==> config.mk <==
export PLATFORM = ihp-sg13g2
export DESIGN_NAME = multi_div_ticker
export DESIGN_NICKNAME = d
export VERILOG_FILES = /design/src/rtl/multi_div_ticker.sv
export SDC_FILE = /design/constraint.sdc
export NUM_CORES = 1
export LEC_CHECK = 0
export ABC_CLOCK_PERIOD_IN_PS = 2200
export BUFFER_PORTS_ARGS = -buffer_cell sg13g2_buf_1
export CAP_MARGIN = 20
export CELL_PAD_IN_SITES_DETAIL_PLACEMENT = 0
export CELL_PAD_IN_SITES_GLOBAL_PLACEMENT = 1
export CORE_MARGIN = 22
export CORE_UTILIZATION = 45
export DETAILED_ROUTE_END_ITERATION = 8
export PLACE_DENSITY = 0.77
export SKIP_LAST_GASP = 1
export SLEW_MARGIN = 20
export SYNTH_ARGS = -nofsm -noshare
export SYNTH_HDL_FRONTEND = slang
export SYNTH_SLANG_ARGS = --single-unit
==> constraint.sdc <==
create_clock -name clk -period 2.2 [get_ports clk]
set_input_delay 0.22 -clock clk [delete_from_list [all_inputs] [get_ports clk]]
set_output_delay 0.22 -clock clk [all_outputs]
set_load 0.005 [all_outputs]
==> src/rtl/multi_div_ticker.sv <==
// Free-running modulo-P counter with N_CH divisor channels flagging "count is a
// multiple of div[i]", plus a one-deep event register with a sticky drop flag.
module multi_div_ticker #(
  parameter int unsigned          N_CH        = 3,
  parameter int unsigned          W           = 8,
  parameter logic [W-1:0]         PERIOD_INIT = W'(100),
  parameter logic [N_CH*W-1:0]    DIV_INIT    = {8'd7, 8'd5, 8'd3},
  localparam int unsigned         AW          = $clog2(N_CH + 1)
) (
  input  logic            clk,
  input  logic            resetn,
  input  logic            en,
  input  logic            clr,
  input  logic            cfg_we,
  input  logic [AW-1:0]   cfg_addr,
  input  logic [W-1:0]    cfg_wdata,
  output logic [W-1:0]    count,
  output logic [N_CH-1:0] hit,
  output logic            all_hit,
  output logic            any_hit,
  output logic            wrap,
  output logic            ev_valid,
  output logic [W-1:0]    ev_count,
  output logic [N_CH-1:0] ev_hit,
  input  logic            ev_ready,
  output logic            ovf
);

  localparam logic [AW-1:0] PERIOD_ADDR = AW'(N_CH);

  logic [W-1:0]    period_q, period_d;
  logic [W-1:0]    count_q, count_d;
  logic [W-1:0]    div_q [N_CH];
  logic [W-1:0]    div_d [N_CH];
  logic [W-1:0]    res_q [N_CH];
  logic [W-1:0]    res_d [N_CH];
  logic            ovf_q, ovf_d;
  logic            ev_valid_q, ev_valid_d;
  logic [W-1:0]    ev_count_q, ev_count_d;
  logic [N_CH-1:0] ev_hit_q, ev_hit_d;

  logic [W-1:0]    last_cnt;
  logic [N_CH-1:0] div_sel;
  logic            per_sel;
  logic            cfg_ok;
  logic            ev_gen;

  // Residues track count mod div[i] incrementally, so hit needs no divider.
  always_comb begin
    for (int unsigned i = 0; i < N_CH; i++) begin
      hit[i]     = (div_q[i] != '0) && (res_q[i] == '0);
      div_sel[i] = (cfg_addr == AW'(i));
    end
    per_sel  = (cfg_addr == PERIOD_ADDR);
    cfg_ok   = per_sel || (div_sel != '0);
    last_cnt = (period_q == '0) ? '0 : period_q - W'(1);
    wrap     = en && (count_q == last_cnt);
    all_hit  = &hit;
    any_hit  = |hit;
  end

  always_comb begin
    period_d   = period_q;
    count_d    = count_q;
    div_d      = div_q;
    res_d      = res_q;
    ovf_d      = ovf_q;
    ev_valid_d = ev_valid_q;
    ev_count_d = ev_count_q;
    ev_hit_d   = ev_hit_q;
    ev_gen     = en && !cfg_we && !clr && any_hit;

    // Event register follows the consumer handshake independently of the
    // count-update priority below; only clr touches ovf from that side.
    if (ev_gen) begin
      if (!ev_valid_q || ev_ready) begin
        ev_valid_d = 1'b1;
        ev_count_d = count_q;
        ev_hit_d   = hit;
      end else begin
        ovf_d = 1'b1;
      end
    end else if (ev_ready) begin
      ev_valid_d = 1'b0;
    end

    if (cfg_we) begin
      if (cfg_ok) begin
        if (per_sel) period_d = cfg_wdata;
        for (int unsigned i = 0; i < N_CH; i++) begin
          if (div_sel[i]) div_d[i] = cfg_wdata;
          res_d[i] = '0;
        end
        count_d = '0;
      end
    end else if (clr) begin
      count_d = '0;
      ovf_d   = 1'b0;
      for (int unsigned i = 0; i < N_CH; i++) res_d[i] = '0;
    end else if (en) begin
      if (wrap) begin
        count_d = '0;
        for (int unsigned i = 0; i < N_CH; i++) res_d[i] = '0;
      end else begin
        count_d = count_q + W'(1);
        for (int unsigned i = 0; i < N_CH; i++)
          res_d[i] = (res_q[i] == div_q[i] - W'(1)) ? '0 : res_q[i] + W'(1);
      end
    end
  end

  always_ff @(posedge clk) begin
    if (!resetn) begin
      period_q   <= PERIOD_INIT;
      count_q    <= '0;
      ovf_q      <= 1'b0;
      ev_valid_q <= 1'b0;
      ev_count_q <= '0;
      ev_hit_q   <= '0;
      for (int unsigned i = 0; i < N_CH; i++) begin
        div_q[i] <= DIV_INIT[i*W +: W];
        res_q[i] <= '0;
      end
    end else begin
      period_q   <= period_d;
      count_q    <= count_d;
      div_q      <= div_d;
      res_q      <= res_d;
      ovf_q      <= ovf_d;
      ev_valid_q <= ev_valid_d;
      ev_count_q <= ev_count_d;
      ev_hit_q   <= ev_hit_d;
    end
  end

  assign count    = count_q;
  assign ovf      = ovf_q;
  assign ev_valid = ev_valid_q;
  assign ev_count = ev_count_q;
  assign ev_hit   = ev_hit_q;

endmodule

After elaboration in Yosys (flattened, before gate mapping)
Index checks and enable logic that the tools add are counted.

Word-level logic and storage cells: 82. Input port bits: 16. Register bits after elaboration: 77. Output and inout port bits: 27.

Mux-type cells: 21. Reductions and logical operators: 32. Equal/unequal tests: 9. Add/subtract/negate cells: 8.

Operators by type and width (count): $mux W24 (5); $mux W8 (9); $add A8 B1 Y8 const B (4); $eq A8 B8 Y1 (4); $logic_not A8 Y1 (4); $sub A8 B1 Y8 const B (4); $reduce_bool A8 Y1 (3); $reduce_and A3 Y1 (5); $logic_and A1 B1 Y1 (7); $mux W1 (7); $reduce_and A2 Y1 (3); $reduce_bool A3 Y1 (2); $eq A2 B2 Y1 const B (2); $ne A2 B1 Y1 const B (2); $logic_not A1 Y1 (3); $reduce_or A3 Y1 (1); $eq A2 B1 Y1 const B (1); $logic_not A2 Y1 (1); $logic_or A1 B1 Y1 (2); $reduce_bool A2 Y1 (1).

Longest topological paths before layout
Gate-level depths: netlist of the first run.

Depth after elaboration: 8. Gate-level depth with buffers: 10. Depth with buffers taken out: 6.

Worst setup path before layout of the first run
No wires, ideal clock.

Path kind: input port to flip-flop. Start: input en. End: register res_q[7] (netlist name). Data arrival time: 1161 ps. Buffers on the path: 4. Data required time: 2064 ps. Path slack: 903 ps. Setup time: 136 ps. Cell stages on the path: 10. Cells stage by stage: buf_8 > or3_1 > buf_8 > and2_1 > buf_2 > and4_1 > buf_2 > nand4_1 > xor2_1 > nor4_2.

Cells in the longest elaborated chain, start to end: 5. Elaborated cells between the ends (all ways): 7. Classes of those cells: 4 x mux; 3 x reduce/logical.

RTL lines: from (decl) (RTL line 12) `input logic en,`; $logic_and A1 B1 Y1 (RTL line 57) `wrap = en && (count_q == last_cnt);`; $mux W24 (RTL line 101) `if (wrap) begin`; $mux W24 (RTL line 100) `end else if (en) begin`; $mux W24 (RTL line 96) `end else if (clr) begin`; $mux W24 (RTL line 87) `if (cfg_we) begin`; to (signal assigned) (RTL line 128) `res_q <= res_d;`; to (decl) (RTL line 35) `logic [W-1:0] res_q [N_CH];`.

Several ways; a longest one is shown, not always the timed one. The select of a mux whose other input is x is not followed. A chain may end at the register's enable or synchronous reset.

Worst setup path after layout of the first run
Start: register div_q[16] (netlist name). End: output any_hit.

Cells in the longest elaborated chain, start to end: 3.

RTL lines: from (decl) (RTL line 33) `logic [W-1:0] div_q [N_CH];`; from (signal, indexed assignment) (RTL line 121) `div_q[i] <= DIV_INIT[i*W +: W];`; from (signal assigned) (RTL line 127) `div_q <= div_d;`; $reduce_bool A8 Y1 (RTL line 51) `hit[i] = (div_q[i] != '0) && (res_q[i] == '0);`; $logic_and A1 B1 Y1 (RTL line 51); $reduce_or A3 Y1 (RTL line 59) `any_hit = |hit;`; to (decl) (RTL line 20) `output logic any_hit,`.

No other way between the ends.

==> results.py, run 1 <==
metrics = {
    "cts": {
        "insertion_delay_ps": 330,
        "cts.sink_count": 77,
        "numCtsBuffers": 17,
        "cts_hold_buf": 0,
        "clk_path_buf_depth": 2,
        "cts_root_buffer": "buf_4",
        "cts_tree": "done",
        "h-tree-depth": 4,
        "cts_setup_buffers": 0,
        "cts_resized": 0,
        "path_clk_slew_ps": 30,
    },
    "synthesis": {
        "ys_types": 33,
        "synth-simple-area-share_pct": 29.8,
        "synth_comb_area_leader": "simple AND/OR/NAND/NOR gates",
        "synth_cells": 542,
        "ys_ff_latch": 77,
        "synth_warnings": 1,
        "synth.avg_cell_area_um2": 15.9,
        "yosysSeqAreaShare_pct": 43.8,
        "syn_area_um2": 8610,
        "synth-compound-area-share_pct": 7.99,
        "synthMuxAreaShare_pct": 2.53,
        "synth_xor_area_share_pct": 8.26,
    },
    "routing": {
        "top_layer": "Metal5",
        "wl_metal2_um": 8750,
        "avgRoutedWirePerCell_um": 24.0,
        "vias": 3874,
        "dr.pass1.iters": 4,
        "drt-total-wl_um": 15900,
        "initialDrtViolationCount": 197,
        "wl_metal4_um": 484,
        "antenna_left": 0,
        "drc": 0,
        "viasPerCell": 5.87,
        "wl_metal3_um": 6640,
    },
    "layout": {
        "syn_to_final_growth_pct": 10.7,
        "finalNonFillerCells": 660,
        "drive_above_1_share_pct": 4.09,
        "diodes": 0,
        "nets": 675,
    },
    "power_and_ir_drop": {
        "p_comb_share_pct": 5.3,
        "ir_drop_v": 0.00349,
        "p_switching_w": 0.000489,
        "leakage_nw": 608,
        "internal-power_w": 0.00252,
        "p_clk_share_pct": 30.6,
        "swShare_pct": 16.3,
        "seq_power_share_pct": 64.0,
        "power_density_nw_per_um2": 316,
    },
    "sta": {
        "timing.final.ws_setup_ps": 455,
        "drv_fanout": 1,
        "slew_headroom_pct": 80.7,
        "period_needed_ps": 1740,
        "grt_setup_unrepaired": "false",
        "fin_setup_tns_ps": 0,
        "finalMaxSlewViolations": 0,
        "hold_violations": 0,
        "worst_hold_slack_ps": 113,
        "worstMarginPinSlew_ps": 485,
        "fmax_ghz": 0.573,
        "setup_viol": 0,
        "fin_skew_ps": 3.83,
        "min_period_over_period_pct": 79.3,
    },
    "grt": {
        "track_usage_pct": 6.58,
        "grt_max_degree": 17,
        "grt_pass1_vias": 3901,
        "overflow": 0,
        "antenna_found_initial": 0,
        "grt_first_pass_wirelength_um": 25000,
    },
    "floorplanning": {
        "die-area_um2": 33200,
        "die_w_um": 182,
        "rows": 36,
        "coreArea_um2": 18800,
        "io-pin-count": 43,
        "start_util_pct": 45.8,
        "tap_cells": 0,
        "die_h_um": 182,
    },
    "place": {
        "pre_cts_slack_ps": 481,
        "dp_hpwl_um": 12500,
        "place.gp.congestion": 0.507,
        "dp_cells": 640,
        "portBuffers": 42,
    },
    "setup_path": {
        "cp_max_fo": 6,
        "required_ps": 1980,
        "crit_path_start_kind": "flip-flop",
        "arrival_ps": 1520,
        "criticalPathCategory": "reg -> out",
        "critPathCaptureType": "output port",
    },
    "flow_run": {
        "drv_cap": 0,
    },
    "run_status": {
        "violations": "fanout limit",
        "status": "finished with violations",
    },
    "hold_path": {
        "hold_path.class": "in -> reg",
    },
}
[final cells by class]
class | instances | area (µm²)
tie cells | 77 | 559
clock inverters | 3 | 16.3
inverters | 17 | 92.5
multi-input cells | 398 | 4180
repair buffers | 71 | 515
fillers | 1125 | 9280
flip-flops and latches | 77 | 3770
clock buffers | 17 | 392
[worst max-delay path, stage by stage (launching register included)]
cell	delay, ps
dfrbpq_1	210
or4_1	290
or4_1	260
a22oi_1	160
nand2_1	160
buf_1	110
[cell usage in the layout (no fill, tap or decap), types with 2 or more instances in the layout]
cell	count
and4_1	5
nand2b_1	39
nand4_1	10
or3_1	8
and3_1	4
nor4_1	30
nand3b_1	7
xnor2_1	29
tiehi	77
nor3_2	4
mux2_1	12
nand3_1	26
nand2_1	55
inv_1	20
or2_1	2
dfrbpq_1	77
a221oi_1	7
nor2_1	18
buf_1	71
nor4_2	4
xor2_1	20
buf_8	16
and2_1	14
nor3_1	19
a21oi_1	35
or4_1	6
nor2b_1	13
nor2_2	2
o21ai_1	27
[Yosys cell counts, drive strengths merged]
cell    number  area, µm²
or2          2       18.1
o21ai       27        245
nand2       55        399
tiehi        1       7.26
nor2        20        152
dfrbpq      77       3770
nor3        23        238
a21o         1       12.7
xnor2       29        421
nand3b       7       88.9
or3          8        102
mux2        12        218
a221oi       7        102
xor2        20        290
or4          6       87.1
nand3       26        236
nand2b      39        354
a22oi        1       10.8
nor4        34        414
nand4       10        109
buf         49        557
and2        14        127
a21oi       35        318
and3         4       50.8
nor2b       13        118
inv         17       92.5
and4         5       72.6
[logic make-up (layout without fill, tap and decap cells)]
kind of cell,Yosys count,in the layout
buf+inv,66,108
simple gates,266,266
other cells,1,77
xor+xnor,49,49
compound gates,71,71
mux,12,12
flops,77,77
[state kept, by name, summed over array words and instances, names as in the netlist]
name,cells
div_q,24
res_q,24
count,8
ev_count,8
period_q,8
ev_hit,3
ev_valid,1
ovf,1
[power by group through the flow]
stage,clock [W],combinational [W],sequential (W)
floorplan,0,0.000129,0.00193
global placement,0,0.000157,0.00194
detailed placement,0,0.000160,0.00194
CTS,0.000945,0.000160,0.00192
global route,0.00100,0.000182,0.00193
finish,0.000922,0.000161,0.00193
[metrics by stage]
| step | cell area, µm² | total power (W) | util, % |
|---|---|---|---|
| floorplan | 9160 | 0.00206 | - |
| global placement | 9120 | 0.00210 | 48.5 |
| detailed placement | 9120 | 0.00210 | 48.5 |
| CTS | 9530 | 0.00303 | 50.7 |
| global route | 9530 | 0.00311 | 50.7 |
| finish | 9530 | 0.00301 | 50.7 |
[routing by layer]
layer	track usage (%)	vias up
Metal5	0	-
Metal4	0.190	3
Metal1	-	2082
Metal2	17.0	1709
Metal3	9.96	80
[final timing paths]
| kind | start | endpoint | slack, ps | depth (start not counted) |
|---|---|---|---|---|
| worst max register to register | period_q[0] | res_q[8] | 490 | 8 |
| worst min-delay path | resetn | period_q[4] | 110 | 2 |
| worst min register to register | ev_hit[0] | ev_hit[0] | 300 | 2 |
| worst max-delay path | div_q[16] | any_hit | 460 | 5 |
Note: power is estimated with default switching activity, not from simulation.
==> inputs of run 2 (changes only) <==
--- a/config.mk
+++ b/config.mk
@@ -5,7 +5,8 @@
 export SDC_FILE = /design/constraint.sdc
 export NUM_CORES = 1
 export LEC_CHECK = 0
-export ABC_CLOCK_PERIOD_IN_PS = 2200
+export ABC_AREA = 1
+export ABC_CLOCK_PERIOD_IN_PS = 1700
 export BUFFER_PORTS_ARGS = -buffer_cell sg13g2_buf_1
 export CAP_MARGIN = 20
 export CELL_PAD_IN_SITES_DETAIL_PLACEMENT = 0
@@ -13,7 +14,7 @@
 export CORE_MARGIN = 22
 export CORE_UTILIZATION = 45
 export DETAILED_ROUTE_END_ITERATION = 8
-export PLACE_DENSITY = 0.77
+export PLACE_DENSITY = 0.78
 export SKIP_LAST_GASP = 1
 export SLEW_MARGIN = 20
 export SYNTH_ARGS = -nofsm -noshare
==> constraint.sdc (replaced) <==
create_clock -name clk -period 1.7 [get_ports clk]
set_input_delay 0.17 -clock clk [delete_from_list [all_inputs] [get_ports clk]]
set_output_delay 0.17 -clock clk [all_outputs]
set_load 0.005 [all_outputs]
==> run 2 against run 1 <==
Net effect: the run ends with fanout limit, setup timing unresolved; combinational power is 110% higher; clock power is 30% higher; wire length rose by 0.77%; sequential power increased by 31%; flip-flop and latch count stayed put; highest routed layer unchanged.
==> results.py, run 2 <==
metrics = {
    "run_status": {
        "status": "finished with violations",
        "violations": "fanout limit, setup timing",
    },
    "power_and_ir_drop": {
        "internal-power_w": 0.00334,
        "seq_power_share_pct": 62.2,
        "power_density_nw_per_um2": 398,
        "p_clk_share_pct": 29.5,
        "swShare_pct": 17.8,
        "ir_drop_v": 0.00564,
        "power_w": 0.00406,
        "leakage_nw": 574,
        "p_comb_share_pct": 8.3,
        "p_switching_w": 0.000725,
    },
    "cts": {
        "h-tree-depth": 4,
        "cts_hold_buf": 0,
        "clk_path_buf_depth": 2,
        "insertion_delay_ps": 340,
        "numCtsBuffers": 17,
        "cts.sink_count": 77,
        "path_clk_slew_ps": 30,
        "cts_root_buffer": "buf_4",
        "cts_tree": "done",
    },
    "synthesis": {
        "synth_warnings": 1,
        "synth.avg_cell_area_um2": 14.9,
        "syn_area_um2": 8500,
        "ys_ff_latch": 77,
        "ys_types": 29,
        "synthTopCellsByCount": "dfrbpq_1, inv_1, nand2_1",
        "yosysSeqAreaShare_pct": 44.4,
        "yosys.area.top_type_share_pct": 44.4,
        "synth_largest_area_cell": "dfrbpq_1",
        "ys_top_cells_by_area": "dfrbpq_1, xnor2_1, nand3_1",
        "synth_cells": 572,
        "synth_ff_type": "dfrbpq_1",
        "synth_most_common_cell": "dfrbpq_1",
    },
    "sta": {
        "drv_fanout": 1,
        "min_period_over_period_pct": 106,
        "fin_skew_ps": 4.01,
        "period_needed_ps": 1810,
        "slew_headroom_pct": 82.6,
        "setup_viol": 22,
        "fmax_ghz": 0.554,
        "hold_violations": 0,
        "worstMarginPinSlew_ps": 437,
        "timing.final.ws_setup_ps": -105,
        "finalMaxSlewViolations": 0,
        "grt_setup_unrepaired": "true",
    },
    "setup_path": {
        "cp_max_fo": 4,
        "arrival_ps": 1640,
        "slowest_stage": "dfrbpq_2",
        "required_ps": 1530,
        "path_cells": "nor2_2, nand3_1, nor3_2, nand3_1, buf_2, buf_8, nand2_2, nor2_2, a21oi_2, nand3_1, nor4_2, buf_2",
        "criticalPathCategory": "reg -> out",
        "critPathCaptureType": "output port",
        "slowest_delay_ps": 190,
        "r2r_slack_ps": -20,
        "crit_path_start_kind": "flip-flop",
        "path_common_cell": "nand3_1",
    },
    "routing": {
        "antenna_left": 0,
        "viasPerCell": 5.30,
        "drc": 0,
        "initialDrtViolationCount": 183,
        "drt-total-wl_um": 16000,
        "vias": 4042,
        "avgRoutedWirePerCell_um": 21.0,
        "dr.pass1.iters": 6,
    },
    "layout": {
        "final_common_cell": "buf_1",
        "design_area_um2": 10200,
        "nets": 778,
        "drive_above_1_share_pct": 17.8,
        "largest_registers": "div_q x24, res_q x24",
        "diodes": 0,
        "final_cell_mix": "buf_1, inv_1, tiehi",
        "finalNonFillerCells": 763,
        "syn_to_final_growth_pct": 20.1,
    },
    "flow_run": {
        "drv_cap": 0,
    },
    "floorplanning": {
        "die_h_um": 181,
        "start_util_pct": 45.5,
        "die-area_um2": 32900,
        "die_w_um": 181,
        "coreArea_um2": 18700,
        "rows": 36,
        "tap_cells": 0,
        "io-pin-count": 43,
    },
    "place": {
        "dp_cells": 710,
        "place.gp.congestion": 0.540,
        "portBuffers": 42,
        "dp_hpwl_um": 12400,
        "placed_area_um2": 9430,
    },
    "grt": {
        "overflow": 0,
        "track_usage_pct": 6.60,
        "antenna_found_initial": 0,
        "grt_max_degree": 17,
        "grt_first_pass_wirelength_um": 25200,
        "grt_pass1_vias": 4046,
    },
    "hold_path": {
        "hold_path.class": "in -> reg",
    },
}
-- run 2: final timing paths --
| path | start | end | cells after the start |
|---|---|---|---|
| setup reg to reg | period_q[1] | res_q[22] | 17 |
| setup / recovery | period_q[1] | wrap | 12 |
| hold reg to reg | ev_count[0] | ev_count[0] | 2 |
| hold / removal | cfg_wdata[7] | div_q[23] | 3 |
-- run 2: cells by family (layout without fill, tap and decap cells) --
kind of cell    after synthesis  count (layout)  share of synthesized area (%)
xor+xnor                     46              46                           7.86
compound gates              109             109                           13.3
other cells                   1              77                         0.0854
flops                        77              77                           44.4
simple gates                238             238                           26.0
buf+inv                     101             216                           8.30
-- run 2: cell type report --
class	count	area, µm²
timing repair buffer	117	954
tie	77	559
sequential	77	3780
fill	1086	8470
clock inverter	3	16.3
multi-input combinational	393	4060
inverter	79	452
clock buffer	17	392
-- run 2: critical path: cells and delay by family (launching register included) --
kind	cells	cell delay, ps
buf+inv	3	310
compound gates	1	60
flops	1	190
simple gates	8	740
-- run 2: power groups by stage --
stage / clock [W] / sequential (W) / combinational [W]
2_1_floorplan: 0 / 0.00254 / 0.000223
3_3_place_gp: 0 / 0.00255 / 0.000300
3_5_place_dp: 0 / 0.00255 / 0.000305
4_1_cts: 0.00124 / 0.00252 / 0.000313
5_1_grt: 0.00132 / 0.00253 / 0.000378
6_report: 0.00120 / 0.00253 / 0.000336
-- run 2: repair_timing --
action | CTS | global route
setup buffers | 13 | 20
gates cloned | 0 | 0
pin swaps | 6 | 20
setup endpoints to repair | 26 | 44
gates resized for setup | 3 | 22
-- run 2: per-layer routing --
metal / vias up / routed length (µm) / GRT usage, %
Metal2: 1754 / 8680 / 16.1
Metal4: 2 / 264 / 0
Metal1: 2221 / - / -
Metal3: 65 / 7040 / 10.9
Metal5: - / 1 / 0
-- run 2: metrics by stage --
stage / hold WS (ps) / setup WS [ps] / TNS (ps) / utilization [%]
after detailed placement: 297 / -58.6 / -681 / 50.5
after global placement: 295 / 42.9 / 0 / 50.5
after floorplan: 269 / 344 / 0 / -
final: 68.7 / -105 / -268 / 54.7
after global routing: 48.6 / -257 / -4780 / 54.7
after CTS: 44.9 / -124 / -124 / 53.3
